File: src/rtl/clk_div_pkg.sv
// -----------------------------------------------------------------------------
// clk_div_pkg
// Shared constants and types for the programmable clock divider.
//   DIV_W_DEF        default width of half-period divisors and channel counters
//   DIV_100_TO_25    half-period that turns the 100 MHz board clock into 25 MHz
//   DEFAULT_HALF_DEF divisor every channel starts with after reset
//   div_t            divisor/counter type at the default width
// -----------------------------------------------------------------------------
package clk_div_pkg;

  localparam int DIV_W_DEF        = 16;
  localparam int DIV_100_TO_25    = 2;
  localparam int DEFAULT_HALF_DEF = DIV_100_TO_25;

  typedef logic [DIV_W_DEF-1:0] div_t;

endpackage : clk_div_pkg

File: src/rtl/clk_div_prog_if.sv
// -----------------------------------------------------------------------------
// clk_div_prog_if
// Control/status bundle of the divider block.
//   en        global run enable (low freezes every channel's counter)
//   load      one-cycle strobe writing div_value into ch_sel's pending divisor
//   ch_sel    target channel of load (values >= NUM_CH are ignored)
//   div_value new half-period in clock cycles, 0 disables the channel
//   clk_out   divided clocks, one bit per channel
//   tick      one-cycle strobe when the matching clk_out toggles
//   busy      a channel holds a pending divisor not yet applied
// master drives control and reads status; slave is the divider itself.
// -----------------------------------------------------------------------------
interface clk_div_prog_if
  import clk_div_pkg::*;
#(
  parameter int NUM_CH = 2,
  parameter int DIV_W  = DIV_W_DEF
);

  logic              en;
  logic              load;
  logic [2:0]        ch_sel;
  logic [DIV_W-1:0]  div_value;
  logic [NUM_CH-1:0] clk_out;
  logic [NUM_CH-1:0] tick;
  logic [NUM_CH-1:0] busy;

  modport master (
    output en, load, ch_sel, div_value,
    input  clk_out, tick, busy
  );

  modport slave (
    input  en, load, ch_sel, div_value,
    output clk_out, tick, busy
  );

endinterface : clk_div_prog_if

File: src/rtl/clk_div_chan.sv
// -----------------------------------------------------------------------------
// clk_div_chan
// One divider channel: counter, active and pending divisors, output toggle,
// tick strobe and busy flag.
//   clk_i        system clock
//   rst_i        synchronous active-high reset
//   en_i         run enable; low holds counter and clk_out, suppresses tick
//   load_i       capture div_value_i as the pending divisor
//   div_value_i  half-period to capture
//   clk_out_o    divided clock, 50% duty, period 2*D
//   tick_o       high in the cycle a new clk_out value is visible
//   busy_o       pending divisor waiting for the next wrap
// A pending divisor only takes effect on a wrap edge so the output never
// produces a runt phase; a disabled channel (D = 0) applies it immediately.
// -----------------------------------------------------------------------------
module clk_div_chan
  import clk_div_pkg::*;
#(
  parameter int DIV_W        = DIV_W_DEF,
  parameter int DEFAULT_HALF = DEFAULT_HALF_DEF
) (
  input  logic             clk_i,
  input  logic             rst_i,
  input  logic             en_i,
  input  logic             load_i,
  input  logic [DIV_W-1:0] div_value_i,
  output logic             clk_out_o,
  output logic             tick_o,
  output logic             busy_o
);

  logic [DIV_W-1:0] cnt_q,  cnt_d;
  logic [DIV_W-1:0] act_q,  act_d;
  logic [DIV_W-1:0] pend_q, pend_d;
  logic             busy_q, busy_d;
  logic             clk_q,  clk_d;
  logic             tick_q, tick_d;

  always_comb begin
    // NOTE: every next-state signal gets a default first, so no path through
    // the branches below can leave one unassigned and infer a latch.
    cnt_d  = cnt_q;
    act_d  = act_q;
    pend_d = pend_q;
    busy_d = busy_q;
    clk_d  = clk_q;
    tick_d = 1'b0;

    if (en_i) begin
      if (act_q == '0) begin
        // Disabled: adopt any pending value right away, restart the count.
        if (busy_q) begin
          act_d  = pend_q;
          busy_d = 1'b0;
          cnt_d  = '0;
        end
      end else if (cnt_q == act_q - DIV_W'(1)) begin
        cnt_d = '0;
        if (busy_q) begin
          act_d  = pend_q;
          busy_d = 1'b0;
        end
        if (busy_q && pend_q == '0) begin
          clk_d = 1'b0;
        end else begin
          clk_d  = ~clk_q;
          tick_d = 1'b1;
        end
      end else begin
        cnt_d = cnt_q + DIV_W'(1);
      end
    end

    // A load on the apply edge lands after the apply: the old pending value
    // is consumed and the new one waits for the following wrap.
    if (load_i) begin
      pend_d = div_value_i;
      busy_d = 1'b1;
    end
  end

  // NOTE: sequential state uses non-blocking assignments so every register
  // samples the pre-edge values, independent of statement order.
  always_ff @(posedge clk_i) begin
    if (rst_i) begin
      cnt_q  <= '0;
      act_q  <= DIV_W'(DEFAULT_HALF);
      pend_q <= DIV_W'(DEFAULT_HALF);
      busy_q <= 1'b0;
      clk_q  <= 1'b0;
      tick_q <= 1'b0;
    end else begin
      cnt_q  <= cnt_d;
      act_q  <= act_d;
      pend_q <= pend_d;
      busy_q <= busy_d;
      clk_q  <= clk_d;
      tick_q <= tick_d;
    end
  end

  assign clk_out_o = clk_q;
  assign tick_o    = tick_q;
  assign busy_o    = busy_q;

endmodule : clk_div_chan

File: src/rtl/clk_div_prog.sv
// -----------------------------------------------------------------------------
// clk_div_prog
// Multi-channel programmable clock divider / enable generator.
//   clk100_mhz  100 MHz system clock
//   reset       synchronous active-high reset
//   bus         clk_div_prog_if slave: en, load, ch_sel, div_value in;
//               clk_out, tick, busy out (one bit per channel)
// The top only decodes the shared load port into per-channel strobes.
// -----------------------------------------------------------------------------
module clk_div_prog
  import clk_div_pkg::*;
#(
  parameter int NUM_CH       = 2,
  parameter int DIV_W        = DIV_W_DEF,
  parameter int DEFAULT_HALF = DEFAULT_HALF_DEF
) (
  input  logic           clk100_mhz,
  input  logic           reset,
  clk_div_prog_if.slave  bus
);

  logic [NUM_CH-1:0] clk_out_w;
  logic [NUM_CH-1:0] tick_w;
  logic [NUM_CH-1:0] busy_w;

  for (genvar i = 0; i < NUM_CH; i++) begin : g_chan
    // ch_sel values with no matching channel simply hit no strobe.
    logic load_w;
    assign load_w = bus.load && (bus.ch_sel == 3'(i));

    clk_div_chan #(
      .DIV_W        (DIV_W),
      .DEFAULT_HALF (DEFAULT_HALF)
    ) u_chan (
      .clk_i        (clk100_mhz),
      .rst_i        (reset),
      .en_i         (bus.en),
      .load_i       (load_w),
      .div_value_i  (bus.div_value),
      .clk_out_o    (clk_out_w[i]),
      .tick_o       (tick_w[i]),
      .busy_o       (busy_w[i])
    );
  end

  assign bus.clk_out = clk_out_w;
  assign bus.tick    = tick_w;
  assign bus.busy    = busy_w;

endmodule : clk_div_prog

File: src/flat_wrapper.sv
// flat-port wrapper written by rule: the top's interface ports become plain ports
module clk_div_prog_flat import clk_div_pkg::*;
#(
  parameter int NUM_CH       = 2,
  parameter int DIV_W        = DIV_W_DEF,
  parameter int DEFAULT_HALF = DEFAULT_HALF_DEF
)
  (clk100_mhz, reset, bus_en, bus_load, bus_ch_sel, bus_div_value, bus_clk_out, bus_tick, bus_busy);
  clk_div_prog_if #(.NUM_CH(NUM_CH), .DIV_W(DIV_W)) bus_i ();
  input  logic clk100_mhz;
  input  logic reset;
  input wire logic [$bits(bus_i.en)-1:0] bus_en;
  input wire logic [$bits(bus_i.load)-1:0] bus_load;
  input wire logic [$bits(bus_i.ch_sel)-1:0] bus_ch_sel;
  input wire logic [$bits(bus_i.div_value)-1:0] bus_div_value;
  output wire logic [$bits(bus_i.clk_out)-1:0] bus_clk_out;
  output wire logic [$bits(bus_i.tick)-1:0] bus_tick;
  output wire logic [$bits(bus_i.busy)-1:0] bus_busy;
  assign bus_i.en = bus_en;
  assign bus_i.load = bus_load;
  assign bus_i.ch_sel = bus_ch_sel;
  assign bus_i.div_value = bus_div_value;
  assign bus_clk_out = bus_i.clk_out;
  assign bus_tick = bus_i.tick;
  assign bus_busy = bus_i.busy;
  clk_div_prog #(.NUM_CH(NUM_CH), .DIV_W(DIV_W), .DEFAULT_HALF(DEFAULT_HALF)) u_core (.clk100_mhz(clk100_mhz), .reset(reset), .bus(bus_i));
endmodule
File: config.mk
export PLATFORM = ihp-sg13g2
export DESIGN_NAME = clk_div_prog_flat
export DESIGN_NICKNAME = d
export VERILOG_FILES = /design/src/rtl/clk_div_pkg.sv /design/src/rtl/clk_div_prog_if.sv /design/src/rtl/clk_div_chan.sv /design/src/rtl/clk_div_prog.sv /design/src/flat_wrapper.sv
export SDC_FILE = /design/constraint.sdc
export NUM_CORES = 1
export LEC_CHECK = 0
export ABC_AREA = 1
export BUFFER_PORTS_ARGS = -buffer_cell sg13g2_buf_1
export CAP_MARGIN = 20
export CORE_MARGIN = 17
export CORE_UTILIZATION = 61
export DETAILED_ROUTE_END_ITERATION = 10
export HOLD_SLACK_MARGIN = 0.15
export PLACE_DENSITY = 0.82
export SYNTH_ARGS = -nofsm -noshare
export SYNTH_HDL_FRONTEND = slang
export SYNTH_SLANG_ARGS = --single-unit
export TNS_END_PERCENT = 100
File: constraint.sdc
create_clock -name clk100_mhz -period 3 [get_ports clk100_mhz]
set_clock_uncertainty 0.2 [all_clocks]
set_input_delay 0.6 -clock clk100_mhz [delete_from_list [all_inputs] [get_ports clk100_mhz]]
set_output_delay 0.6 -clock clk100_mhz [all_outputs]
set_load 0.03 [all_outputs]
==> run summary, run 1 <==
Psw: 470 uW
Yosys reg bits: 102
pin count of the biggest net entering global routing: 17
crit path max fanout: 8
initial antenna violation count: 0
HP Class: reg2reg
Synth area leaders: dfrbpq_1, nand2_1, a21oi_1
Avg WL per Cell: 19.9 microns
FMAX: 0.365 GHz
Yosys top cell by area: dfrbpq_1
Max Cap Viol: 0
cell repeated most along the worst path: nor2_2
H-tree Lvls: 4
Startpoint Class: flip-flop
Sw Share: 0.167
multi-input logic area: 4500 sq um
final wirelength: 18700 microns
clk sinks: 102
Distinct cells, synth: 27
total gr overflow: 0
slowest stage cell, crit path: dfrbpq_1
Synth-to-Final Area Change: 20.3%
part of the power in registers: 0.667
failing checks: fanout limit
number of tapcells: 0
Worst EP required: 3.01 ns
synthesized instance count: 730
FILL cells: 767
max-fanout violation count: 1
DP Area: 11200 sq um
Total GRT Usage: 0.0988
final instance area: 12500 sq um
Port Buf Inserts: 28
vias in the first global route: 5294
Die Span Y: 164 microns
Comb power frac: 0.065
fin crit share: 0.913
Num CTS Buffers: 17
crit-path max cell delay: 0.22 ns
power consumption: 2.81 mW
share of layout cells above drive strength 1: 0.0480
HPWL after DPL: 13700 microns
root buf cell: buf_4
syn avg cell area: 14.2 sq um
clock-pin slew on the worst setup and hold paths: 0.04 ns
detailed-route via count: 5145
width of the die: 164 microns
global-route wire length before repair: 31200 microns
core box area: 16700 sq um
top cell type's share of synthesized area: 0.481
drt drc: 0
RSZ-0062 raised after global routing: false
Period minus WS final: 2.74 ns
Starting Density: 0.621
VDD IR max: 4.67 mV
# diodes: 0
Clock Path Buffers: 2
Starting DRT DRC Count: 261
Internal Power: 2.34 mW
Final Hold Vio Count: 0
Final TNS setup: 0 ns
Clock power frac: 0.268
Leak: 330 nW
CTS tree: built
WS Path Type: reg2reg
worst skew pair latency: 0.34 ns
vias per cell: 5.49
DIE AREA: 27100 sq um
PwrDens: 225 nW/um^2
num ports: 29
Std-Cell Rows: 34
Top delay family on crit path: simple AND/OR/NAND/NOR gates
Setup crit end kind: flip-flop
CP bufs+invs: 2
register area: 5000 sq um
Slew Limit Fails: 0
Max-slew headroom: 0.879
Netlist Area Pre-Place: 10400 sq um
DRT Pass-1 Iters: 4
outcome: complete, but fails checks
Synth warnings: 1
sequential area share after synthesis: 0.481
Placer Congestion: 0.579
worst-margin pin slew: 0.303 ns
antenna viol nets, final: 0
CP cell instances: nor2_2 -> nand3_1 -> nor2_2 -> nand2b_2 -> nor2_2 -> nand4_1 -> nor2_2 -> nand3_1 -> nor2_2 -> nand3b_1 -> buf_4 -> nand2_2 -> nand2_2 -> nand2_1 -> nand3_1 -> nand2_2 -> nand2_1 -> nand2_2 -> buf_1 -> nor2_1
CP arrival: 2.75 ns
final setup fails: 0
nets@finish: 953
-- flip-flops by register name, summed over array words and instances, names as in the netlist --
name and count:
u_core.g_chan.u_chan.cnt_q 32, u_core.g_chan.u_chan.pend_q 32, u_core.g_chan.u_chan.act_q 32, u_core.g_chan.u_chan.tick_o 2, u_core.g_chan.u_chan.clk_out_o 2, u_core.g_chan.u_chan.busy_o 2
-- power groups by stage --
stage | combinational (mW) | sequential, mW | clock [mW]
2_1_floorplan | 0.122 | 1.89 | 0
3_3_place_gp | 0.149 | 1.90 | 0
3_5_place_dp | 0.154 | 1.90 | 0
4_1_cts | 0.175 | 1.87 | 0.768
5_1_grt | 0.203 | 1.87 | 0.824
6_report | 0.182 | 1.87 | 0.754
-- worst reg2reg max path, stage delays in order, from the launching register on --
cell      delay, ns
dfrbpq_1       0.22
nor2_2         0.07
nand3_1        0.19
nor2_2         0.09
nand2b_2       0.07
nor2_2         0.09
nand4_1        0.20
nor2_2         0.13
nand3_1        0.18
nor2_2         0.11
nand3b_1       0.11
buf_4          0.10
nand2_2        0.03
nand2_2        0.04
nand2_1        0.04
nand3_1        0.19
nand2_2        0.12
nand2_1        0.10
nand2_2        0.09
buf_1          0.17
nor2_1         0.07
-- cell type report --
| class | count | share of cell area |
|---|---|---|
| clock buffers | 17 | 0.0314 |
| clock inverters | 10 | 0.00436 |
| inverters | 96 | 0.0420 |
| multi-input cells | 494 | 0.360 |
| flip-flops and latches | 102 | 0.400 |
| tie cells | 102 | 0.0593 |
| repair buffers | 117 | 0.103 |
-- cells by family (layout without fill, tap and decap cells) --
logic type	Yosys count	count (layout)	synth area share
AO/OA/AOI/OAI	101	101	0.0882
XOR/XNOR	39	39	0.0545
buffers and inverters	133	240	0.0849
flip-flops	102	102	0.481
other	1	102	0.000699
AND/OR/NAND/NOR	354	354	0.291
-- final timing paths --
check | slack (ns) | cells past startpoint | end | start
hold / removal | 0.15 | 2 | u_core.g_chan[0].u_chan.act_q[1] | u_core.g_chan[0].u_chan.pend_q[1]
setup / recovery | 0.26 | 20 | u_core.g_chan[0].u_chan.cnt_q[8] | u_core.g_chan[0].u_chan.act_q[1]
hold reg to reg | 0.15 | 2 | u_core.g_chan[0].u_chan.act_q[1] | u_core.g_chan[0].u_chan.pend_q[1]
setup reg to reg | 0.26 | 20 | u_core.g_chan[0].u_chan.cnt_q[8] | u_core.g_chan[0].u_chan.act_q[1]
-- cell usage after synthesis --
cell	instances
a21oi_1	61
and2_1	3
and3_1	1
buf_1	27
buf_2	2
buf_4	5
buf_8	3
dfrbpq_1	102
inv_1	95
inv_2	1
nand2_1	126
nand2_2	16
nand2b_1	9
nand2b_2	1
nand3_1	51
nand3b_1	3
nand4_1	26
nor2_1	54
nor2_2	6
nor2b_1	22
nor3_1	28
nor3_2	2
nor4_1	6
o21ai_1	40
tiehi	1
xnor2_1	34
xor2_1	5
-- what timing repair did --
item | CTS | global route
gates resized for setup | 0 | 0
hold buffers | 47 | 0
endpoints found under the setup margin | 0 | 45
endpoints found under the hold margin | 51 | 0
setup buffers | 0 | 4
-- per-layer routing --
| layer | vias to the layer above | GRT usage | wire length (microns) |
|---|---|---|---|
| Metal1 | 2739 | - | - |
| Metal2 | 2227 | 0.256 | 9760 |
| Metal3 | 176 | 0.148 | 7760 |
| Metal4 | 3 | 0.00458 | 1110 |
| Metal5 | - | 0 | 21 |
-- through the flow --
step | utilization | cells | hold WS [ns] | setup WS (ns)
floorplan | - | 831 | 0.0701 | 0.668
global route | 0.747 | 938 | 0.159 | 0.0218
CTS | 0.745 | 934 | 0.150 | 0.252
detailed placement | 0.672 | 860 | 0.0983 | 0.260
finish | 0.747 | 938 | 0.146 | 0.261
global placement | 0.672 | 860 | 0.0865 | 0.356
-- layout by cell type (no fill, tap or decap) --
master	synthesis	routed
buf_2	2	1
dfrbpq_1	102	102
nor2b_1	22	22
buf_8	3	16
nand2_1	126	126
o21ai_1	40	40
xor2_1	5	5
nand2b_2	1	1
and2_1	3	3
inv_1	95	105
nor2_2	6	6
dlygate4sd3_1	0	47
nand2_2	16	16
nand3b_1	3	3
buf_4	5	2
a21oi_1	61	61
nor4_1	6	6
inv_2	1	1
xnor2_1	34	34
buf_1	27	68
and3_1	1	1
tiehi	1	102
nand2b_1	9	9
nand4_1	26	26
nor3_1	28	28
nor2_1	54	54
nor3_2	2	2
nand3_1	51	51
No activity file was read; power rests on OpenSTA's default activity.
==> run 2, diff against run 1 <==
--- a/config.mk
+++ b/config.mk
@@ -6,13 +6,15 @@
 export NUM_CORES = 1
 export LEC_CHECK = 0
 export ABC_AREA = 1
-export BUFFER_PORTS_ARGS = -buffer_cell sg13g2_buf_1
 export CAP_MARGIN = 20
 export CORE_MARGIN = 17
-export CORE_UTILIZATION = 61
+export CORE_UTILIZATION = 63
 export DETAILED_ROUTE_END_ITERATION = 10
+export DONT_BUFFER_PORTS = 1
 export HOLD_SLACK_MARGIN = 0.15
+export MAX_ROUTING_LAYER = Metal4
 export PLACE_DENSITY = 0.82
+export REMOVE_ABC_BUFFERS = 1
 export SYNTH_ARGS = -nofsm -noshare
 export SYNTH_HDL_FRONTEND = slang
 export SYNTH_SLANG_ARGS = --single-unit
==> run summary, run 2 (synthesis gave the netlist of run 1 again) <==
FMAX: 0.357 GHz (-2.2%)
final setup fails: 0 (unchanged)
H-tree Lvls: 4 (unchanged)
fin crit share: 0.933 (+0.0202)
VDD IR max: 3.89 mV (-17%)
commonest non-fill, non-tap cell in the layout: nand2_1
DIE AREA: 26400 sq um (-2.5%)
core box area: 15900 sq um (-4.7%)
power consumption: 2.80 mW (-0.30%)
global-route wire length before repair: 31800 microns (+1.9%)
crit path max fanout: 8 (unchanged)
HPWL after DPL: 13500 microns (-1.6%)
max-fanout violation count: 1 (unchanged)
slowest stage cell, crit path: dfrbpq_1
failing checks: fanout limit
Max Cap Viol: 0 (unchanged)
root buf cell: buf_4
Clock Path Buffers: 2 (unchanged)
Period minus WS final: 2.80 ns (+0.0605 ns)
# diodes: 0 (unchanged)
Regs by FF count: u_core.g_chan.u_chan.act_q x32, u_core.g_chan.u_chan.cnt_q x32, u_core.g_chan.u_chan.pend_q x32
RSZ-0062 raised after global routing: false
wl on Metal2: 10400 microns (+6.1%)
WS Path Type: reg2reg
Avg WL per Cell: 21.4 microns (+7.8%)
vias in the first global route: 5135 (-3.0%)
Comb power frac: 0.061 (-0.004)
Sw Share: 0.166 (-0.00117)
detailed-route via count: 5249 (+2.0%)
clk sinks: 102 (unchanged)
num ports: 29 (unchanged)
antenna viol nets, final: 0 (unchanged)
Max-slew headroom: 0.873 (-0.00579)
nets@finish: 937 (-1.7%)
CP arrival: 2.82 ns (+0.07 ns)
Final Hold Vio Count: 0 (unchanged)
Psw: 465 uW (-0.99%)
final wirelength: 19800 microns (+6.0%)
Synth-to-Final Area Change: 20.1%
Port Buf Inserts: 0 (-100%)
Post-Route Utilization: 0.783 (+0.0360)
initial antenna violation count: 0 (unchanged)
Std-Cell Rows: 33 (-2.9%)
CP bufs+invs: 3 (+1)
Setup crit end kind: flip-flop
width of the die: 162 microns (-1.3%)
Die Span Y: 162 microns (-1.3%)
WL Metal3: 8360 microns (+7.7%)
total gr overflow: 0 (unchanged)
worst-margin pin slew: 0.317 ns (+0.0145 ns)
Starting DRT DRC Count: 256 (-1.9%)
crit-path max cell delay: 0.23 ns (about the same)
Startpoint Class: flip-flop
Top delay family on crit path: simple AND/OR/NAND/NOR gates
outcome: complete, but fails checks
Total GRT Usage: 0.143 (+0.0446)
Starting Density: 0.652 (+0.0309)
most frequent cells in the layout: nand2_1, inv_1, dfrbpq_1, tiehi, a21oi_1
Placer Congestion: 0.629 (+8.5%)
CP cell instances: nor2_2 -> nand3_1 -> buf_4 -> nor2_2 -> nand2b_2 -> nor2_2 -> nand4_1 -> buf_2 -> nor2_2 -> nand3_1 -> nor2_2 -> nand3b_1 -> nand2_2 -> nand2_2 -> nand2_1 -> nand3_1 -> nand2_2 -> nand2_1 -> nand2_2 -> buf_1 -> nor3_1
Slew Limit Fails: 0 (unchanged)
drt drc: 0 (unchanged)
HP Class: reg2reg
clock-pin slew on the worst setup and hold paths: 0.04 ns (about the same)
Clock power frac: 0.268 (about the same)
PwrDens: 225 nW/um^2 (-0.15%)
Internal Power: 2.34 mW (-0.16%)
Final TNS setup: 0 ns (unchanged)
DRT Pass-1 Iters: 5 (+1)
Leak: 300 nW (-9.1%)
Metal4 wire len: 1050 microns (-5.8%)
part of the power in registers: 0.671 (+0.004)
Worst EP required: 3.02 ns (about the same)
vias per cell: 5.69 (+3.8%)
number of tapcells: 0 (unchanged)
worst skew pair latency: 0.34 ns (about the same)
Num CTS Buffers: 17 (unchanged)
cell repeated most along the worst path: nor2_2
pin count of the biggest net entering global routing: 25 (+8)
share of layout cells above drive strength 1: 0.0521 (+0.00409)
CTS tree: built
==> run 2: cell count changes in the layout (fill, tap and decap cells not counted) <==
| cell | before | now |
|---|---|---|
| dlygate4sd3_1 | 47 | 57 |
| nand2_1 | 126 | 125 |
| buf_1 | 68 | 40 |
| nand2_2 | 16 | 17 |
| buf_2 | 1 | 3 |
==> run 2: timing repair <==
action                                  in CTS  in global routing
gates resized for setup                      0                  1
hold endpoints to repair                    56                  1
setup buffers                                0                 10
hold buffers                                56                  1
endpoints found under the setup margin       0                 55
==> run 2: per-stage QoR <==
step / hold slack, ns / cell area, sq um / setup slack [ns] / instances
after floorplan: 0.0701 / 10800 / 0.422 / 794
after global placement: 0.0830 / 11000 / 0.234 / 825
after detailed placement: 0.0868 / 11000 / 0.107 / 825
after CTS: 0.150 / 12300 / 0.0941 / 908
after global routing: 0.159 / 12500 / 0.0208 / 922
final: 0.150 / 12500 / 0.200 / 922
==> run 2: final timing paths <==
kind / start / to / slack [ns] / cells past startpoint
worst min register to register: u_core.g_chan[1].u_chan.pend_q[4] / u_core.g_chan[1].u_chan.pend_q[4] / 0.15 / 2
worst max register to register: u_core.g_chan[0].u_chan.act_q[1] / u_core.g_chan[0].u_chan.cnt_q[6] / 0.20 / 21
worst min-delay path: u_core.g_chan[1].u_chan.pend_q[4] / u_core.g_chan[1].u_chan.pend_q[4] / 0.15 / 2
worst max-delay path: u_core.g_chan[0].u_chan.act_q[1] / u_core.g_chan[0].u_chan.cnt_q[6] / 0.20 / 21
==> run 2: area by class of cell <==
type,instances,area [sq um]
multi-input cells,494,4500
tie cells,102,740
clock buffers,17,392
inverters,96,524
repair buffers,101,1260
clock inverters,10,54.4
fillers,632,3450
flip-flops and latches,102,5000
==> run 2: metal layers <==
layer,track usage,share of wire,up-vias
Metal1,-,-,2707
Metal4,0.00312,0.053,0
Metal2,0.267,0.52,2352
Metal3,0.156,0.42,190
Metal5,-,0,-
==> run 2: tightest hold or removal path: stages, from the launching register on <==
cell      delay [ns]
dfrbpq_1        0.17
inv_1           0.08
a21oi_1         0.07
==> run 2: power by group through the flow <==
stage	logic [mW]	registers [mW]	clock network, mW
after global placement	0.126	1.90	0
after global routing	0.191	1.88	0.810
final	0.170	1.88	0.752
after floorplan	0.0955	1.90	0
after detailed placement	0.131	1.90	0
after CTS	0.158	1.88	0.761
==> run 3, diff against run 2 <==
--- a/config.mk
+++ b/config.mk
@@ -5,7 +5,6 @@
 export SDC_FILE = /design/constraint.sdc
 export NUM_CORES = 1
 export LEC_CHECK = 0
-export ABC_AREA = 1
 export CAP_MARGIN = 20
 export CORE_MARGIN = 17
 export CORE_UTILIZATION = 63
==> run summary, run 3 <==
antenna viol nets, final: 0 (unchanged)
vias per cell: 5.88 (+3.4%)
Setup crit end kind: flip-flop
FF-to-FF setup slack: 0.38 ns (+0.18 ns)
Starting Density: 0.654 (+0.00158)
number of tapcells: 0 (unchanged)
core box area: 17000 sq um (+6.9%)
RSZ-0062 raised after global routing: false
VDD IR max: 3.62 mV (-6.8%)
Max-slew headroom: 0.804 (-0.0697)
Synth-to-Final Area Change: 11.9%
final setup fails: 0 (unchanged)
total gr overflow: 0 (unchanged)
top_reg_cell synth: dfrbpq_1
Final TNS setup: 0 ns (unchanged)
Netlist Area Pre-Place: 11100 sq um (+7.2%)
Die Span Y: 167 microns (+2.8%)
global-route wire length before repair: 30500 microns (-4.1%)
crit path max fanout: 7 (-1)
Post-synth top cells: dfrbpq_1, nand2_1, nor2b_1
Leak: 349 nW (+16%)
worst skew pair latency: 0.34 ns (about the same)
Period minus WS final: 2.62 ns (-0.179 ns)
post-cts resize count: 0 (unchanged)
FMAX: 0.382 GHz (+6.8%)
Port Buf Inserts: 0 (unchanged)
num ports: 29 (unchanged)
CTS tree: built
Yosys reg bits: 102 (unchanged)
min setup slack post-route: 0.379 ns (+0.179 ns)
DRT Pass-1 Iters: 5 (unchanged)
initial antenna violation count: 0 (unchanged)
Critical R2R Launch: u_core.g_chan[0].u_chan.act_q[4]
worst-margin pin slew: 0.492 ns (+0.175 ns)
Starting DRT DRC Count: 289 (+13%)
DIE AREA: 27900 sq um (+5.6%)
Max Cap Viol: 0 (unchanged)
vias in the first global route: 4874 (-5.1%)
nets@finish: 827 (-12%)
HPWL after DPL: 13600 microns (+0.92%)
most numerous cell in the Yosys netlist: dfrbpq_1
H-tree Lvls: 4 (unchanged)
Final Hold Vio Count: 0 (unchanged)
syn avg cell area: 16.1 sq um (+13%)
synthesized instance count: 690 (-5.5%)
FILL cells: 777 (+23%)
HP Class: in2reg
FF-to-FF End: u_core.g_chan[0].u_chan.act_q[15]
clock-pin slew on the worst setup and hold paths: 0.04 ns (about the same)
top cell type's share of synthesized area: 0.449 (-0.0321)
WL Metal3: 8390 microns (+0.42%)
Hold Crit Start: reset
Synth warnings: 1 (unchanged)
Distinct cells, synth: 38 (+41%)
width of the die: 167 microns (+2.8%)
Total GRT Usage: 0.129 (-0.0149)
Num CTS Buffers: 17 (unchanged)
Worst EP required: 3.02 ns (about the same)
sequential area share after synthesis: 0.449 (-0.0321)
final wirelength: 18700 microns (-5.6%)
CP arrival: 2.64 ns (-0.18 ns)
outcome: complete, but fails checks
dpl ws: 0.429 ns (+0.322 ns)
Clock Path Buffers: 2 (unchanged)
Regs by FF count: u_core.g_chan.u_chan.act_q x32, u_core.g_chan.u_chan.cnt_q x32, u_core.g_chan.u_chan.pend_q x32
wl on Metal2: 9690 microns (-6.4%)
Synth area leaders: dfrbpq_1, mux2_1, nor2b_1
root buf cell: buf_4
failing checks: fanout limit
detailed-route via count: 4778 (-9.0%)
PwrDens: 220 nW/um^2 (-2.2%)
WS Path Type: reg2reg
Slew Limit Fails: 0 (unchanged)
worst setup path startpoint: u_core.g_chan[0].u_chan.act_q[4]
max-fanout violation count: 1 (unchanged)
# diodes: 0 (unchanged)
clk sinks: 102 (unchanged)
fin crit share: 0.874 (-0.0596)
share of layout cells above drive strength 1: 0.0431 (-0.00896)
drt drc: 0 (unchanged)
Avg WL per Cell: 23.0 microns (+7.2%)
Cells on Worst Hold Path: 1 (-1)
Yosys top cell by area: dfrbpq_1
most frequent cells in the layout: dfrbpq_1, tiehi, nand2_1
Startpoint Class: flip-flop
Std-Cell Rows: 34 (+3.0%)
Metal4 wire len: 580 microns (-45%)
pin count of the biggest net entering global routing: 126 (+400%)
FF-to-FF path depth: 8 (-62%)
Setup crit end: u_core.g_chan[0].u_chan.act_q[15]
Placer Congestion: 0.738 (+17%)
==> run 3: cell types whose count changed after synthesis, sizes merged, moves of 10 or more <==
cell | before | now
nand2 | 142 | 76
o21ai | 40 | 14
nor2b | 22 | 65
inv | 96 | 21
or2 | 0 | 10
mux2 | 0 | 47
buf | 37 | 58
nand4 | 26 | 15
nand3 | 51 | 21
xor2 | 5 | 25
a21oi | 61 | 37
nor4 | 6 | 18
==> run 3: worst min path at each step <==
stage | slack [ns] | to
floorplan | 0.08 | u_core.g_chan[0].u_chan.pend_q[0]
global placement | 0.1 | u_core.g_chan[0].u_chan.pend_q[8]
detailed placement | 0.10 | u_core.g_chan[1].u_chan.pend_q[15]
CTS | 0.15 | u_core.g_chan[0].u_chan.pend_q[11]
global route | 0.15 | u_core.g_chan[1].u_chan.pend_q[14]
finish | 0.12 | u_core.g_chan[0].u_chan.pend_q[7]
==> run 3: layout make-up <==
cell class	instances	area (sq um)	share of cell area
Clock inverter	10	54.4	0.00437
Multi-Input combinational cell	504	5400	0.433
Inverter	21	114	0.00918
Tie cell	102	740	0.0594
Timing Repair Buffer	56	760	0.0610
Clock buffer	17	392	0.0315
Sequential cell	102	5000	0.401
==> run 3: layer usage <==
layer | GRT usage | vias up | share of wire
Metal4 | 0.00131 | 0 | 0.031
Metal2 | 0.235 | 2123 | 0.52
Metal1 | - | 2540 | -
Metal5 | - | - | 0
Metal3 | 0.144 | 115 | 0.45
==> run 3: worst max-delay path, cell delays in order, from the launching register on <==
cell and delay (ns):
dfrbpq_1 0.21, nor4_1 0.27, nand3_1 0.34, or4_2 0.31, and4_1 0.10, or4_1 0.26, o21ai_1 0.43, buf_1 0.19
mux2_2 0.19
==> run 3: kinds of logic (layout without fill, tap and decap cells) <==
group | after synthesis | in the layout | share of synthesized area
AND/OR/NAND/NOR | 333 | 333 | 0.272
flip-flops | 102 | 102 | 0.449
buffers and inverters | 83 | 104 | 0.0655
AO/OA/AOI/OAI | 69 | 69 | 0.0629
XOR/XNOR | 55 | 55 | 0.0717
multiplexers | 47 | 47 | 0.0779
other | 1 | 102 | 0.000652
==> run 3: through the flow <==
stage                     cell area [sq um]  hold slack [ns]  power (mW)   util  instances
after floorplan                       11200           0.0787        1.95      -        729
after global placement                11400           0.0965        1.97  0.670        748
after detailed placement              11400            0.101        1.97  0.670        748
after CTS                             12400            0.151        2.74  0.726        806
after global routing                  12500            0.150        2.82  0.731        812
final                                 12500            0.116        2.74  0.731        812
==> run 3: where the power goes <==
part	internal, mW	switching, mW	total (mW)
Clock	0.413	0.351	0.764
Combinational	0.0433	0.0582	0.102
Sequential	1.85	0.0159	1.87
Total	2.31	0.425	2.74
==> run 3: what timing repair did <==
| item | CTS | global route |
|---|---|---|
| hold endpoints to repair | 30 | 8 |
| setup buffers | 0 | 0 |
| hold buffers | 31 | 6 |
| setup endpoints to repair | 0 | 0 |
